`src/rtl/b1_eval_pkg.sv`:
```
// Shared types and constants for the b1 evaluation arbiter: FSM states,
// result bit positions and counter widths.
package b1_eval_pkg;

  typedef enum logic [1:0] {
    ST_IDLE = 2'd0,
    ST_EVAL = 2'd1,
    ST_RESP = 2'd2
  } state_e;

  // Bit positions inside the 4-bit result {po3,po2,po1,po0}.
  localparam int PO0 = 0;
  localparam int PO1 = 1;
  localparam int PO2 = 2;
  localparam int PO3 = 3;

  // Width of the visible clock-zone output and of the internal phase counter.
  localparam int PHASE_W = 2;
  localparam int PCNT_W  = 4;

endpackage

```
`src/rtl/b1_eval_if.sv`:
```
// Request/response bundle between the requesters, the result consumer and
// the evaluation arbiter.
interface b1_eval_if
  import b1_eval_pkg::*;
#(
  parameter int NUM_REQ = 4,
  parameter int ID_W    = $clog2(NUM_REQ)
);

  logic [NUM_REQ-1:0]   req_valid;
  logic [3*NUM_REQ-1:0] req_data;
  logic [NUM_REQ-1:0]   req_ready;
  logic                 rsp_valid;
  logic                 rsp_ready;
  logic [ID_W-1:0]      rsp_id;
  logic [3:0]           rsp_data;
  logic [PHASE_W-1:0]   phase;
  logic                 busy;
  logic [15:0]          eval_count;

  modport slave (
    input  req_valid, req_data, rsp_ready,
    output req_ready, rsp_valid, rsp_id, rsp_data, phase, busy, eval_count
  );

  modport master (
    output req_valid, req_data, rsp_ready,
    input  req_ready, rsp_valid, rsp_id, rsp_data, phase, busy, eval_count
  );

endinterface

```
`src/rtl/b1_eval_core.sv`:
```
// Combinational evaluator: maps a 3-bit operand {pi2,pi1,pi0} to the 4-bit
// result {po3,po2,po1,po0}.
module b1_eval_core
  import b1_eval_pkg::*;
(
  input  logic [2:0] op_i,
  output logic [3:0] res_o
);

  logic pi0, pi1, pi2;

  assign pi0 = op_i[0];
  assign pi1 = op_i[1];
  assign pi2 = op_i[2];

  always_comb begin
    res_o      = '0;
    res_o[PO0] = pi2;
    res_o[PO1] = pi0 ^ pi1;
    res_o[PO2] = (pi0 & pi1 & ~pi2) | (~pi0 & ~pi1 & pi2);
    res_o[PO3] = ~pi2;
  end

endmodule

```
`src/rtl/b1_eval_arbiter.sv`:
```
// Round-robin arbiter feeding one shared multi-phase evaluator; each accepted
// operand is evaluated over PHASES cycles and held as a response until taken.
module b1_eval_arbiter
  import b1_eval_pkg::*;
#(
  parameter int NUM_REQ = 4,
  parameter int PHASES  = 4
)(
  input  logic      clk,
  input  logic      rst_n,
  b1_eval_if.slave  bus
);

  localparam int ID_W = $clog2(NUM_REQ);

  state_e               state_q, state_d;
  logic [ID_W-1:0]      rr_ptr_q, rr_ptr_d;
  logic [ID_W-1:0]      id_q, id_d;
  logic [PCNT_W-1:0]    pcnt_q, pcnt_d;
  logic [2:0]           op_q, op_d;
  logic [3:0]           rsp_data_q, rsp_data_d;
  logic [15:0]          eval_count_q, eval_count_d;

  logic [3:0]           core_res;
  logic                 grant_any;
  logic [ID_W-1:0]      grant_idx;
  logic [ID_W-1:0]      cand;
  logic [NUM_REQ-1:0]   req_ready_c;

  b1_eval_core u_core (
    .op_i  (op_q),
    .res_o (core_res)
  );

  // Scan from the farthest candidate back to rr_ptr so the nearest valid
  // requester at or after the pointer is the last one written.
  always_comb begin
    grant_any = 1'b0;
    grant_idx = '0;
    cand      = '0;
    for (int k = NUM_REQ - 1; k >= 0; k--) begin
      cand = ID_W'((int'(rr_ptr_q) + k) % NUM_REQ);
      if (bus.req_valid[cand]) begin
        grant_any = 1'b1;
        grant_idx = cand;
      end
    end
  end

  // NOTE: every signal written here gets a default first, so no path leaves
  // one unassigned and no latch is inferred.
  always_comb begin
    state_d      = state_q;
    rr_ptr_d     = rr_ptr_q;
    id_d         = id_q;
    pcnt_d       = pcnt_q;
    op_d         = op_q;
    rsp_data_d   = rsp_data_q;
    eval_count_d = eval_count_q;
    req_ready_c  = '0;

    case (state_q)
      ST_IDLE: begin
        if (grant_any) begin
          req_ready_c[grant_idx] = 1'b1;
          op_d     = bus.req_data[3*int'(grant_idx) +: 3];
          id_d     = grant_idx;
          rr_ptr_d = (int'(grant_idx) == NUM_REQ - 1) ? '0 : grant_idx + 1'b1;
          pcnt_d   = '0;
          state_d  = ST_EVAL;
        end
      end
      ST_EVAL: begin
        if (pcnt_q == PCNT_W'(PHASES - 1)) begin
          rsp_data_d = core_res;
          pcnt_d     = '0;
          state_d    = ST_RESP;
        end else begin
          pcnt_d = pcnt_q + 1'b1;
        end
      end
      ST_RESP: begin
        if (bus.rsp_ready) begin
          eval_count_d = (eval_count_q == 16'hFFFF) ? eval_count_q : eval_count_q + 16'd1;
          state_d      = ST_IDLE;
        end
      end
      default: state_d = ST_IDLE;
    endcase
  end

  // NOTE: state registers use non-blocking assignments so every flop samples
  // the pre-edge values regardless of statement order.
  always_ff @(posedge clk or negedge rst_n) begin
    if (!rst_n) begin
      state_q      <= ST_IDLE;
      rr_ptr_q     <= '0;
      id_q         <= '0;
      pcnt_q       <= '0;
      op_q         <= '0;
      rsp_data_q   <= '0;
      eval_count_q <= '0;
    end else begin
      state_q      <= state_d;
      rr_ptr_q     <= rr_ptr_d;
      id_q         <= id_d;
      pcnt_q       <= pcnt_d;
      op_q         <= op_d;
      rsp_data_q   <= rsp_data_d;
      eval_count_q <= eval_count_d;
    end
  end

  // The accept strobe is combinational from req_valid, so it is gated by
  // rst_n to drop the instant reset asserts rather than at the next edge.
  assign bus.req_ready  = rst_n ? req_ready_c : '0;
  assign bus.rsp_valid  = (state_q == ST_RESP);
  assign bus.rsp_id     = id_q;
  assign bus.rsp_data   = rsp_data_q;
  assign bus.busy       = (state_q != ST_IDLE);
  assign bus.phase      = (state_q == ST_EVAL) ? pcnt_q[PHASE_W-1:0] : '0;
  assign bus.eval_count = eval_count_q;

endmodule

```
`src/flat_wrapper.sv`:
```
// flat-port wrapper written by rule: the top's interface ports become plain ports
module b1_eval_arbiter_flat import b1_eval_pkg::*;
#(
  parameter int NUM_REQ = 4,
  parameter int PHASES  = 4
)
  (clk, rst_n, bus_req_valid, bus_req_data, bus_rsp_ready, bus_req_ready, bus_rsp_valid, bus_rsp_id, bus_rsp_data, bus_phase, bus_busy, bus_eval_count);
  b1_eval_if #(.NUM_REQ(NUM_REQ)) bus_i ();
  input  logic clk;
  input  logic rst_n;
  input wire logic [$bits(bus_i.req_valid)-1:0] bus_req_valid;
  input wire logic [$bits(bus_i.req_data)-1:0] bus_req_data;
  input wire logic [$bits(bus_i.rsp_ready)-1:0] bus_rsp_ready;
  output wire logic [$bits(bus_i.req_ready)-1:0] bus_req_ready;
  output wire logic [$bits(bus_i.rsp_valid)-1:0] bus_rsp_valid;
  output wire logic [$bits(bus_i.rsp_id)-1:0] bus_rsp_id;
  output wire logic [$bits(bus_i.rsp_data)-1:0] bus_rsp_data;
  output wire logic [$bits(bus_i.phase)-1:0] bus_phase;
  output wire logic [$bits(bus_i.busy)-1:0] bus_busy;
  output wire logic [$bits(bus_i.eval_count)-1:0] bus_eval_count;
  assign bus_i.req_valid = bus_req_valid;
  assign bus_i.req_data = bus_req_data;
  assign bus_i.rsp_ready = bus_rsp_ready;
  assign bus_req_ready = bus_i.req_ready;
  assign bus_rsp_valid = bus_i.rsp_valid;
  assign bus_rsp_id = bus_i.rsp_id;
  assign bus_rsp_data = bus_i.rsp_data;
  assign bus_phase = bus_i.phase;
  assign bus_busy = bus_i.busy;
  assign bus_eval_count = bus_i.eval_count;
  b1_eval_arbiter #(.NUM_REQ(NUM_REQ), .PHASES(PHASES)) u_core (.clk(clk), .rst_n(rst_n), .bus(bus_i));
endmodule
```
`config.mk`:
```
export PLATFORM = ihp-sg13g2
export DESIGN_NAME = b1_eval_arbiter_flat
export DESIGN_NICKNAME = d
export VERILOG_FILES = /design/src/rtl/b1_eval_pkg.sv /design/src/rtl/b1_eval_if.sv /design/src/rtl/b1_eval_core.sv /design/src/rtl/b1_eval_arbiter.sv /design/src/flat_wrapper.sv
export SDC_FILE = /design/constraint.sdc
export NUM_CORES = 1
export LEC_CHECK = 0
export BUFFER_PORTS_ARGS = -buffer_cell sg13g2_buf_2
export CAP_MARGIN = 10
export CORE_ASPECT_RATIO = 1.5
export CORE_UTILIZATION = 48
export DETAILED_ROUTE_END_ITERATION = 7
export PLACE_DENSITY = 0.77
export SKIP_LAST_GASP = 1
export SLEW_MARGIN = 5
export SYNTH_ARGS = -nofsm -noshare
export SYNTH_HDL_FRONTEND = slang
export SYNTH_SLANG_ARGS = --single-unit
export TNS_END_PERCENT = 1
```
`constraint.sdc`:
```
create_clock -name clk -period 1.2 [get_ports clk]
set_input_delay 0.12 -clock clk [delete_from_list [all_inputs] [get_ports clk]]
set_output_delay 0.12 -clock clk [all_outputs]
set_load 0.005 [all_outputs]
```
== Yosys cells after proc, flatten, opt, wreduce, memory -nomap -nowiden ==
Cells that the tools add are included.
Storage, ports and cells
  input bits: 19
  logic and storage cells: 78
  register bits after elaboration: 33
  output and inout port bits: 30
Cells by class
  shifts and indexed selects: 1
  bitwise logic cells: 10
  eq/ne operators: 8
  magnitude comparators: 6
  reduce and logical (&&, ||, !) cells: 9
  multiplexer cells: 30
  add/subtract/negate cells: 6
  multipliers: 1
Operators with widths (number)
  $shiftx 12x32->3: 1
  $mux 4: 5
  $mux 2: 9
  $add 16x1->16 const B: 1
  $eq 16x16->1 const B: 1
  $lt 2x3->1 const B: 5
  $mux 1: 9
  $bmux 1 s2: 4
  $pmux 4 s2: 1
  $pmux 2 s3: 1
  $reduce_and 2->1: 3
  $reduce_and 3->1: 2
  $add 2x1->2 const B: 2
  $add 2x2->2 const B: 2
  $add 4x1->4 const B: 1
  $and 1x1->1: 4
  $eq 2x1->1 const B: 2
  $eq 4x2->1 const B: 1
  $mul 2x2->4 const A: 1
  $ne 2x1->1 const B: 2
  $not 1->1: 4
  $reduce_bool 2->1: 2
  $demux 1 s2: 1
  $eq 2x2->1 const B: 1
  6 further kinds: 6

== Longest topological paths before layout ==
Gate-level depths: netlist (run 1).
  depth in word-level cells: 14
  depth in mapped cells: 7
  mapped depth without buffers: 6

== Modules after synthesis ==
Synthesis (run 1) repeated with hierarchy kept, for this count alone.
Second synthesis, totals
  cell total of the unflattened synthesis: 189
  area total of the unflattened synthesis: 3173.3 µm²
By module, submodules not included
  b1_eval_arbiter: sequential area each 1616.6 µm², cells an instance 183, instances 1, area each 3115.2 µm²
  b1_eval_core: sequential area each 0.0 µm², cells an instance 6, instances 1, area each 58.1 µm²

== Worst setup path after synthesis (run 1) ==
Ideal clock, no wire load.
  path kind: reg2reg
  from: register u_core.eval_count_q[6] (netlist: u_core.bus.eval_count[6])
  to: register u_core.eval_count_q[11] (netlist: u_core.bus.eval_count[11])
  path slack: 0.025 ns
  buffers on the path: 1
  period minus slack after synthesis: 1.175 ns
  required time: 1.077 ns
  stages on the path, launching flop included: 8
  arrival time: 1.053 ns
  library setup time: 0.123 ns
  cell sequence: dfrbpq_1 and2_2 nand4_1 nor3_2 and2_1 buf_8 nand4_1 xnor2_1
On the way
  cells in the longest elaborated chain, start to end: 3
  elaborated cells between the ends (all ways): 4
  those cells by class: add/sub: 1; eq/ne: 1; bitwise: 1; reduce/logical: 1
Ends and longest elaborated chain
  from (decl): RTL line b1_eval_arbiter.sv:22  | logic [15:0] eval_count_q, eval_count_d;
  from (signal assigned): RTL line b1_eval_arbiter.sv:110  | eval_count_q <= eval_count_d;
  parallel branches: the longest is 3 deep, another holds $add 16x1->16
Several ways; the timed one is not identified.
A chain may end at the register's enable or synchronous reset.

== Worst setup path after layout (run 1) ==
  from: register u_core.rr_ptr_q[0]
  to: output bus_req_ready[2]
On the way
  cells in the longest elaborated chain, start to end: 14
  elaborated cells between the ends (all ways): 27
  those cells by class: add/sub: 3; order compare: 2; mux: 21; reduce/logical: 1
Ends and longest elaborated chain
  from (decl): RTL line b1_eval_arbiter.sv:17  | logic [ID_W-1:0] rr_ptr_q, rr_ptr_d;
  from (signal assigned): RTL line b1_eval_arbiter.sv:105  | rr_ptr_q <= rr_ptr_d;
  $add 2x2->2: RTL line b1_eval_arbiter.sv:42  | cand = ID_W'((int'(rr_ptr_q) + k) % NUM_REQ);
  $bmux 1 s2: RTL line b1_eval_arbiter.sv:43  | if (bus.req_valid[cand]) begin
  $mux 1 (implied by the code): RTL line b1_eval_arbiter.sv:43
  $mux 2 (4 in series): RTL line b1_eval_arbiter.sv:43
  $lt 2x3->1 (implied by the code) or $ge 2x1->1 (tied branches): RTL line b1_eval_arbiter.sv:65  | req_ready_c[grant_idx] = 1'b1;
  $logic_and 1x1->1 (implied by the code): RTL line b1_eval_arbiter.sv:65
  $mux 1 (implied by the code): RTL line b1_eval_arbiter.sv:65
  $demux 1 s2: RTL line b1_eval_arbiter.sv:65
  $mux 4 *: RTL line b1_eval_arbiter.sv:64  | if (grant_any) begin
  $mux 4 *: RTL line b1_eval_arbiter.sv:62  | case (state_q)
  $mux 4 *: RTL line b1_eval_arbiter.sv:116  | assign bus.req_ready = rst_n ? req_ready_c : '0;
  to (decl): RTL line flat_wrapper.sv:14  | output wire logic [$bits(bus_i.req_ready)-1:0] bus_req_ready;
Every way passes the cells marked *; elsewhere a longest branch is shown, timed or not. The select of a mux whose other input is x is not followed.

==> results of run 1 <==
registers in the layout, indices dropped and copies added, names as in the netlist:
| signal | cells |
|---|---|
| u_core.bus.eval_count | 16 |
| u_core.bus.rsp_data | 4 |
| u_core.pcnt_q | 4 |
| u_core.op_q | 3 |
| u_core.bus.rsp_id | 2 |
| u_core.rr_ptr_q | 2 |
| u_core.state_q | 2 |
repair_timing:
action                                  CTS  global route
cloned                                    0             0
pin swaps                                 0             8
setup buffers                             0            12
gates resized for setup                   3             8
endpoints found under the setup margin    4            12
final cells by class:
type,instances,area (um^2)
Clock buffer,9,130.6
Inverter,10,56.25
Multi-Input combinational cell,140,1430
Fill cell,341,2212
Sequential cell,33,1618
Clock inverter,7,38.10
Timing Repair Buffer,80,684.0
power by group:
group	total [mW]	switching [mW]	internal, mW
clock network	0.553	0.261	0.292
logic	0.988	0.484	0.504
registers	2.04	0.156	1.88
total	3.58	0.901	2.68
logic make-up after synthesis:
kind of cell	Yosys count	synth area share
xor gates and xnor gates	8	0.03734
DFF	33	0.5199
muxes	8	0.04668
buffers and inverters	13	0.03034
AOI/OAI and AO/OA	32	0.1021
and+or+nand+nor	92	0.2637
worst max-delay path by stage:
stage,startpoint,to,slack (ns)
after CTS,u_core.rr_ptr_q[0]$_DFFE_PN0P_,bus_req_ready[2],-0.03
after global routing,u_core.rr_ptr_q[1]$_DFFE_PN0P_,bus_req_ready[3],-0.04
after floorplan,u_core.bus.eval_count[6]$_DFFE_PN0P_,u_core.bus.eval_count[11]$_DFFE_PN0P_,0.02
final,u_core.rr_ptr_q[0]$_DFFE_PN0P_,bus_req_ready[2],0.05
after global placement,u_core.bus.eval_count[8]$_DFFE_PN0P_,u_core.bus.eval_count[14]$_DFFE_PN0P_,0.07
after detailed placement,u_core.bus.eval_count[8]$_DFFE_PN0P_,u_core.bus.eval_count[14]$_DFFE_PN0P_,0.04
critical path, stage by stage (launching register included):
cell and delay (ns):
dfrbpq_1 0.20, inv_2 0.05, or3_1 0.14, nand3_1 0.06, and2_2 0.13, and4_1 0.16
buf_2 0.08
synth_stat cells (all sizes together):
library cell / instances
nor2b: 3
inv: 10
and4: 3
or3: 1
xnor2: 7
nand2: 21
a21o: 6
a21oi: 11
dfrbpq: 33
and3: 1
mux2: 8
o21ai: 12
and2: 8
nor4: 1
nand3: 19
buf: 3
xor2: 1
nand4: 2
nor2: 18
a22oi: 3
or2: 2
nand2b: 5
nor3: 7
nand3b: 1
routing by layer:
layer	GRT usage	up-vias	wire (um)
Metal1	-	849	-
Metal2	0.1637	691	3244
Metal3	0.09166	26	2489
Metal4	0.003176	0	139
Metal5	0	-	0
==> run metrics, run 1 <==
status finished clean; Worst Tran Pin Value 0.2277 ns; cell area after layout 3957 um^2; Initial Utilization 0.5041; Worst-Skew Late Latency 0.22 ns; ANT cells 0; FMAX slightly below 900 MHz; Hold Path Origin bus_rsp_ready; RR Startpoint u_core.bus.eval_count[6]$_DFFE_PN0P_; Worst Setup Start Kind register; Fin Setup TNS 0 ns; area of the core 6169 um^2; register area share after synthesis 0.5199; number of port buffers 48; Worst VDD drop 13600 uV; worst r2r dst u_core.bus.eval_count[11]$_DFFE_PN0P_; R2R depth 6; Detailed Place HPWL between 4000 and 5000 um; CP arrival approximately 1.0 ns; RSZ-0062 raised after global routing true; PD cells 905.1 nW/um^2; pre-CTS setup slack 0.03552 ns; CP Capture Type output port; vias around 1600; top post-synthesis cells by area dfrbpq_1 (52%), nand3_1 (5.5%), nand2_1 (4.9%); final std cells w/o fill 279; via density per instance roughly 5.6; count of final setup violators 0; warnings from Yosys 1; max-fanout violation count 0; most frequent cells in the layout buf_2 (53), dfrbpq_1 (32), buf_1 (26); global route total overflow 0; DR DRC count 0; final hold violation count 0; largest net degree at the start of global routing 9; Synth Instances between 150 and 200; Max-slew headroom 0.9092; final net count roughly 290; TAP cells 0; Hold Crit Class in -> reg; CTS tree done; TritonCTS Buffers 9; antenna violations before repair 0; minimum clock period 1.152 ns; DR pass1 iterations 4; Sinks on Clock Net 33; Area growth syn-to-layout 27.25%; final wirelength between 5000 and 6000 um; Pleak between 150 and 200 nW; Iteration-0 DRC Markers 113; Hold WS about 0.12 ns; I/O pin total 49; crit path kind reg -> out; CTS root buf buf_4; register bit total from synthesis 33; clock transition at the registers of the reported paths roughly 0.04 ns; MaxCap Viol Count 0; reg2reg setup slack 0.06 ns; Inst Count DP roughly 250; Slew Limit Fails 0; RD Place Congestion ~0.5; most common cell after layout, fill and taps aside buf_2; Worst Hold Path EP u_core.state_q[1]$_DFFE_PN0P_; Die Span X slightly above 100 um; clk buf depth 2; Post-Syn Area per Cell 16.72 um^2; Post-Syn Nets between 200 and 250; worst clock skew ~0.0037 ns; post-placement cell area around 3700 um^2; mean routed wirelength per cell roughly 21 um; total power ~3.6 mW; area of the die ~13000 um^2; first-pass GRT wire length approximately 9000 um; H-tree Lvls 3; CTS hold repair buffers 0; count of cell types in the netlist 29; Final Core Density 0.6415; Final Cycle Share 0.9602; Std-Cell Rows 25; post-synth top area share 0.5199; All-Layer GR Usage 0.06287; worst path required time approximately 1.1 ns; layout cell share with drive strength beyond 1 0.2760; hold depth 3; Die Ht 133.6 um; Mapped Area between 3000 and 4000 um^2; Final ANT Viol Nets 0; vias in the first global route about 1500; post-synth top area cell dfrbpq_1; worst setup slack after layout ~0.048 ns; critical path peak fanout 4
Note: power is estimated with default switching activity, not from simulation.
==> run 2, diff against run 1 <==
ABC_AREA = 1   (was not set)
CORE_UTILIZATION = 49   (was 48)
==> run 2 against run 1 <==
The flow now finishes with violations (negative setup slack). Cell area grew 16%. Synthesized cell count is 34% higher. Combinational power increased by 110%. Register-to-register slack worse by 0.31 ns. Sequential share of layout area decreased by 5.7 points. Sequential power about the same. Largest cell class is now multi-input gates. Routed wire length increased by 24%. Critical endpoint unchanged. Critical path type unchanged. Highest routed layer unchanged. Worst setup slack worse by 0.42 ns. First-iteration DRC count shrank 0.88%.
==> run metrics, run 2 <==
most numerous cell in the Yosys netlist nand2_1; total power between 4 and 5 mW; antenna violations before repair 0; CP Capture Type output port; Max-slew headroom 0.8971; Detailed Place HPWL between 5000 and 6000 um; failing checks negative setup slack; pre-CTS setup slack -0.2394 ns; layout cell share with drive strength beyond 1 0.2433; vias 1925; Register Area about 1600 um^2; mean routed wirelength per cell 19.41 um; area of the die about 14000 um^2; Initial Utilization 0.5153; Worst Tran Pin Value approximately 0.26 ns; Slew Limit Fails 0; grt Metal4 use 0.001687; largest net degree at the start of global routing 9; reg2reg setup slack -0.25 ns; Area growth syn-to-layout 34.20%; crit path kind reg -> out; multi-input logic area about 1600 um^2; Std-Cell Rows 26; Hold Path Origin bus_rsp_ready; RR Startpoint u_core.bus.eval_count[1]$_DFFE_PN0P_; warnings from Yosys 1; count of final setup violators 31; global routing Metal3 resource utilization 0.1027; TAP cells 0; Metal2 WL about 4100 um; Post-Syn Nets roughly 270; CTS root buf buf_4; Synth Instances between 200 and 250; FMAX roughly 640 MHz; via density per instance around 5.1; clk buf depth 2; fill count 358; critical path peak fanout 7; worst path required time around 1.1 ns; top post-synthesis cells by area dfrbpq_1 (47%), nand2_1 (11%), nor2_1 (7.2%); worst clock skew about 0.0037 ns; crit path cell chain buf_1 -> o21ai_1 -> nor2_1 -> nor2b_2 -> nand2_2 -> nand2_1 -> nand2_2 -> buf_1 -> nor2_2 -> inv_1 -> nor2_1 -> buf_2; register area share after synthesis 0.4717; Worst Hold Path EP u_core.state_q[1]$_DFFE_PN0P_; Final ANT Viol Nets 0; TritonCTS Buffers 9; GRT busiest layer Metal2; Final Cycle Share 1.312; Hold WS ~0.062 ns; RSZ-0062 raised after global routing true; number of port buffers 48; CTS hold repair buffers 0; Worst path max stage delay about 0.22 ns; Metal3 WL approximately 2900 um; area of the core ~6700 um^2; GRT Metal2 Usage 0.1964; Die Span X just over 100 um; register bit total from synthesis 33; MaxCap Viol Count 0; final net count 388; H-tree Lvls 3; global route total overflow 0; Hold Crit Class in -> reg; DR pass1 iterations 5; Worst Setup Start Kind register; CP arrival roughly 1.5 ns; status complete, but fails checks; Sinks on Clock Net 33; Worst-Skew Late Latency between 0.2 and 0.25 ns; max reg flops 16; hold depth 2; post-synth top area share 0.4717; CTS tree done; most common cell after layout, fill and taps aside buf_1; minimum clock period roughly 1.6 ns; vias in the first global route between 1500 and 2000; final wirelength approximately 7300 um; slowest CP cell dfrbpq_2; worst setup slack after layout -0.3748 ns; worst r2r dst u_core.bus.eval_count[3]$_DFFE_PN0P_; first-pass GRT wire length ~11000 um; Top FF cell, synth dfrbpq_1; PD cells between 1000 and 1500 nW/um^2; All-Layer GR Usage 0.07225; post-synth top area cell dfrbpq_1; Mapped Area between 3000 and 4000 um^2; count of cell types in the netlist 24; Metal4 wire length around 280 um; Pleak 149.0 nW; RD Place Congestion around 0.53; Post-Syn Area per Cell ~14 um^2; R2R depth 12; DR DRC count 0; max-fanout violation count 0; ANT cells 0; Iteration-0 DRC Markers between 100 and 150; Worst VDD drop 16900 uV; final hold violation count 0; Fin Setup TNS -6.445 ns; most frequent cells in the layout buf_1 (54), buf_2 (51), nand2_1 (50); Post-synth top cells nand2_1 (54), nor2_1 (34), dfrbpq_1 (33); Die Ht ~140 um; I/O pin total about 50; clock transition at the registers of the reported paths ~0.04 ns
==> run 2: cell types whose count changed after synthesis, sizes merged, moves of 4 or more <==
cell / delta
nor2: +16
nand3: +5
nand2: +41
mux2: -6
and2: -6
a21o: -4
inv: +22
==> run 2: how the worst max path moves through the flow <==
stage | start | to | slack (ns) | cells past startpoint
finish | u_core.rr_ptr_q[0]$_DFFE_PN0P_ | bus_req_ready[2] | -0.37 | 12
global route | u_core.rr_ptr_q[0]$_DFFE_PN0P_ | bus_req_ready[1] | -0.50 | 13
CTS | u_core.rr_ptr_q[0]$_DFFE_PN0P_ | bus_req_ready[0] | -0.35 | 12
detailed placement | u_core.bus.eval_count[1]$_DFFE_PN0P_ | u_core.bus.eval_count[3]$_DFFE_PN0P_ | -0.24 | 12
global placement | u_core.bus.eval_count[0]$_DFFE_PN0P_ | u_core.bus.eval_count[1]$_DFFE_PN0P_ | -0.25 | 11
floorplan | u_core.bus.eval_count[0]$_DFFE_PN0P_ | u_core.bus.eval_count[3]$_DFFE_PN0P_ | -0.32 | 11
==> run 2: metrics by stage <==
stage | utilization | cell area, um^2 | cells
2_1_floorplan | - | 3427 | 249
3_3_place_gp | 0.6432 | 4278 | 349
3_5_place_dp | 0.6432 | 4278 | 349
4_1_cts | 0.6754 | 4492 | 368
5_1_grt | 0.6915 | 4600 | 374
6_report | 0.6915 | 4600 | 374
==> run 2: cells by family after synthesis <==
logic type | count (synthesis) | share of synthesized area
flops | 33 | 0.4717
buf+inv | 35 | 0.06247
simple gates | 142 | 0.3441
compound gates | 30 | 0.08152
mux | 2 | 0.01059
xor+xnor | 7 | 0.02965
==> run 2: area by class of cell <==
cell class | instances | share of cell area
sequential | 33 | 0.3519
timing repair buffer | 112 | 0.2178
multi-input combinational | 181 | 0.3542
clock buffer | 9 | 0.02840
inverter | 32 | 0.03945
clock inverter | 7 | 0.008284
==> run 2: power by group <==
part	internal, mW	switching, mW	total, mW
combinational	0.990	1.05	2.04
sequential	1.93	0.139	2.07
clock	0.292	0.279	0.571
total	3.21	1.47	4.68
==> run 2: routing by layer <==
layer / vias up / part of all wire
Metal5: - / 0
Metal4: 0 / 0.038
Metal3: 43 / 0.40
Metal2: 817 / 0.56
Metal1: 1065 / -
==> run 2: critical path: cells and delay by family (launching register included) <==
| family | cells | cell delay [ns] |
|---|---|---|
| AOI/OAI and AO/OA | 1 | 0.18 |
| buffers and inverters | 4 | 0.34 |
| DFF | 1 | 0.22 |
| and+or+nand+nor | 7 | 0.50 |
==> run 2: what timing repair did <==
action | CTS | global route
gates cloned | 0 | 0
pin swaps | 4 | 9
setup buffers | 3 | 6
endpoints found under the setup margin | 31 | 32
gates resized for setup | 7 | 10
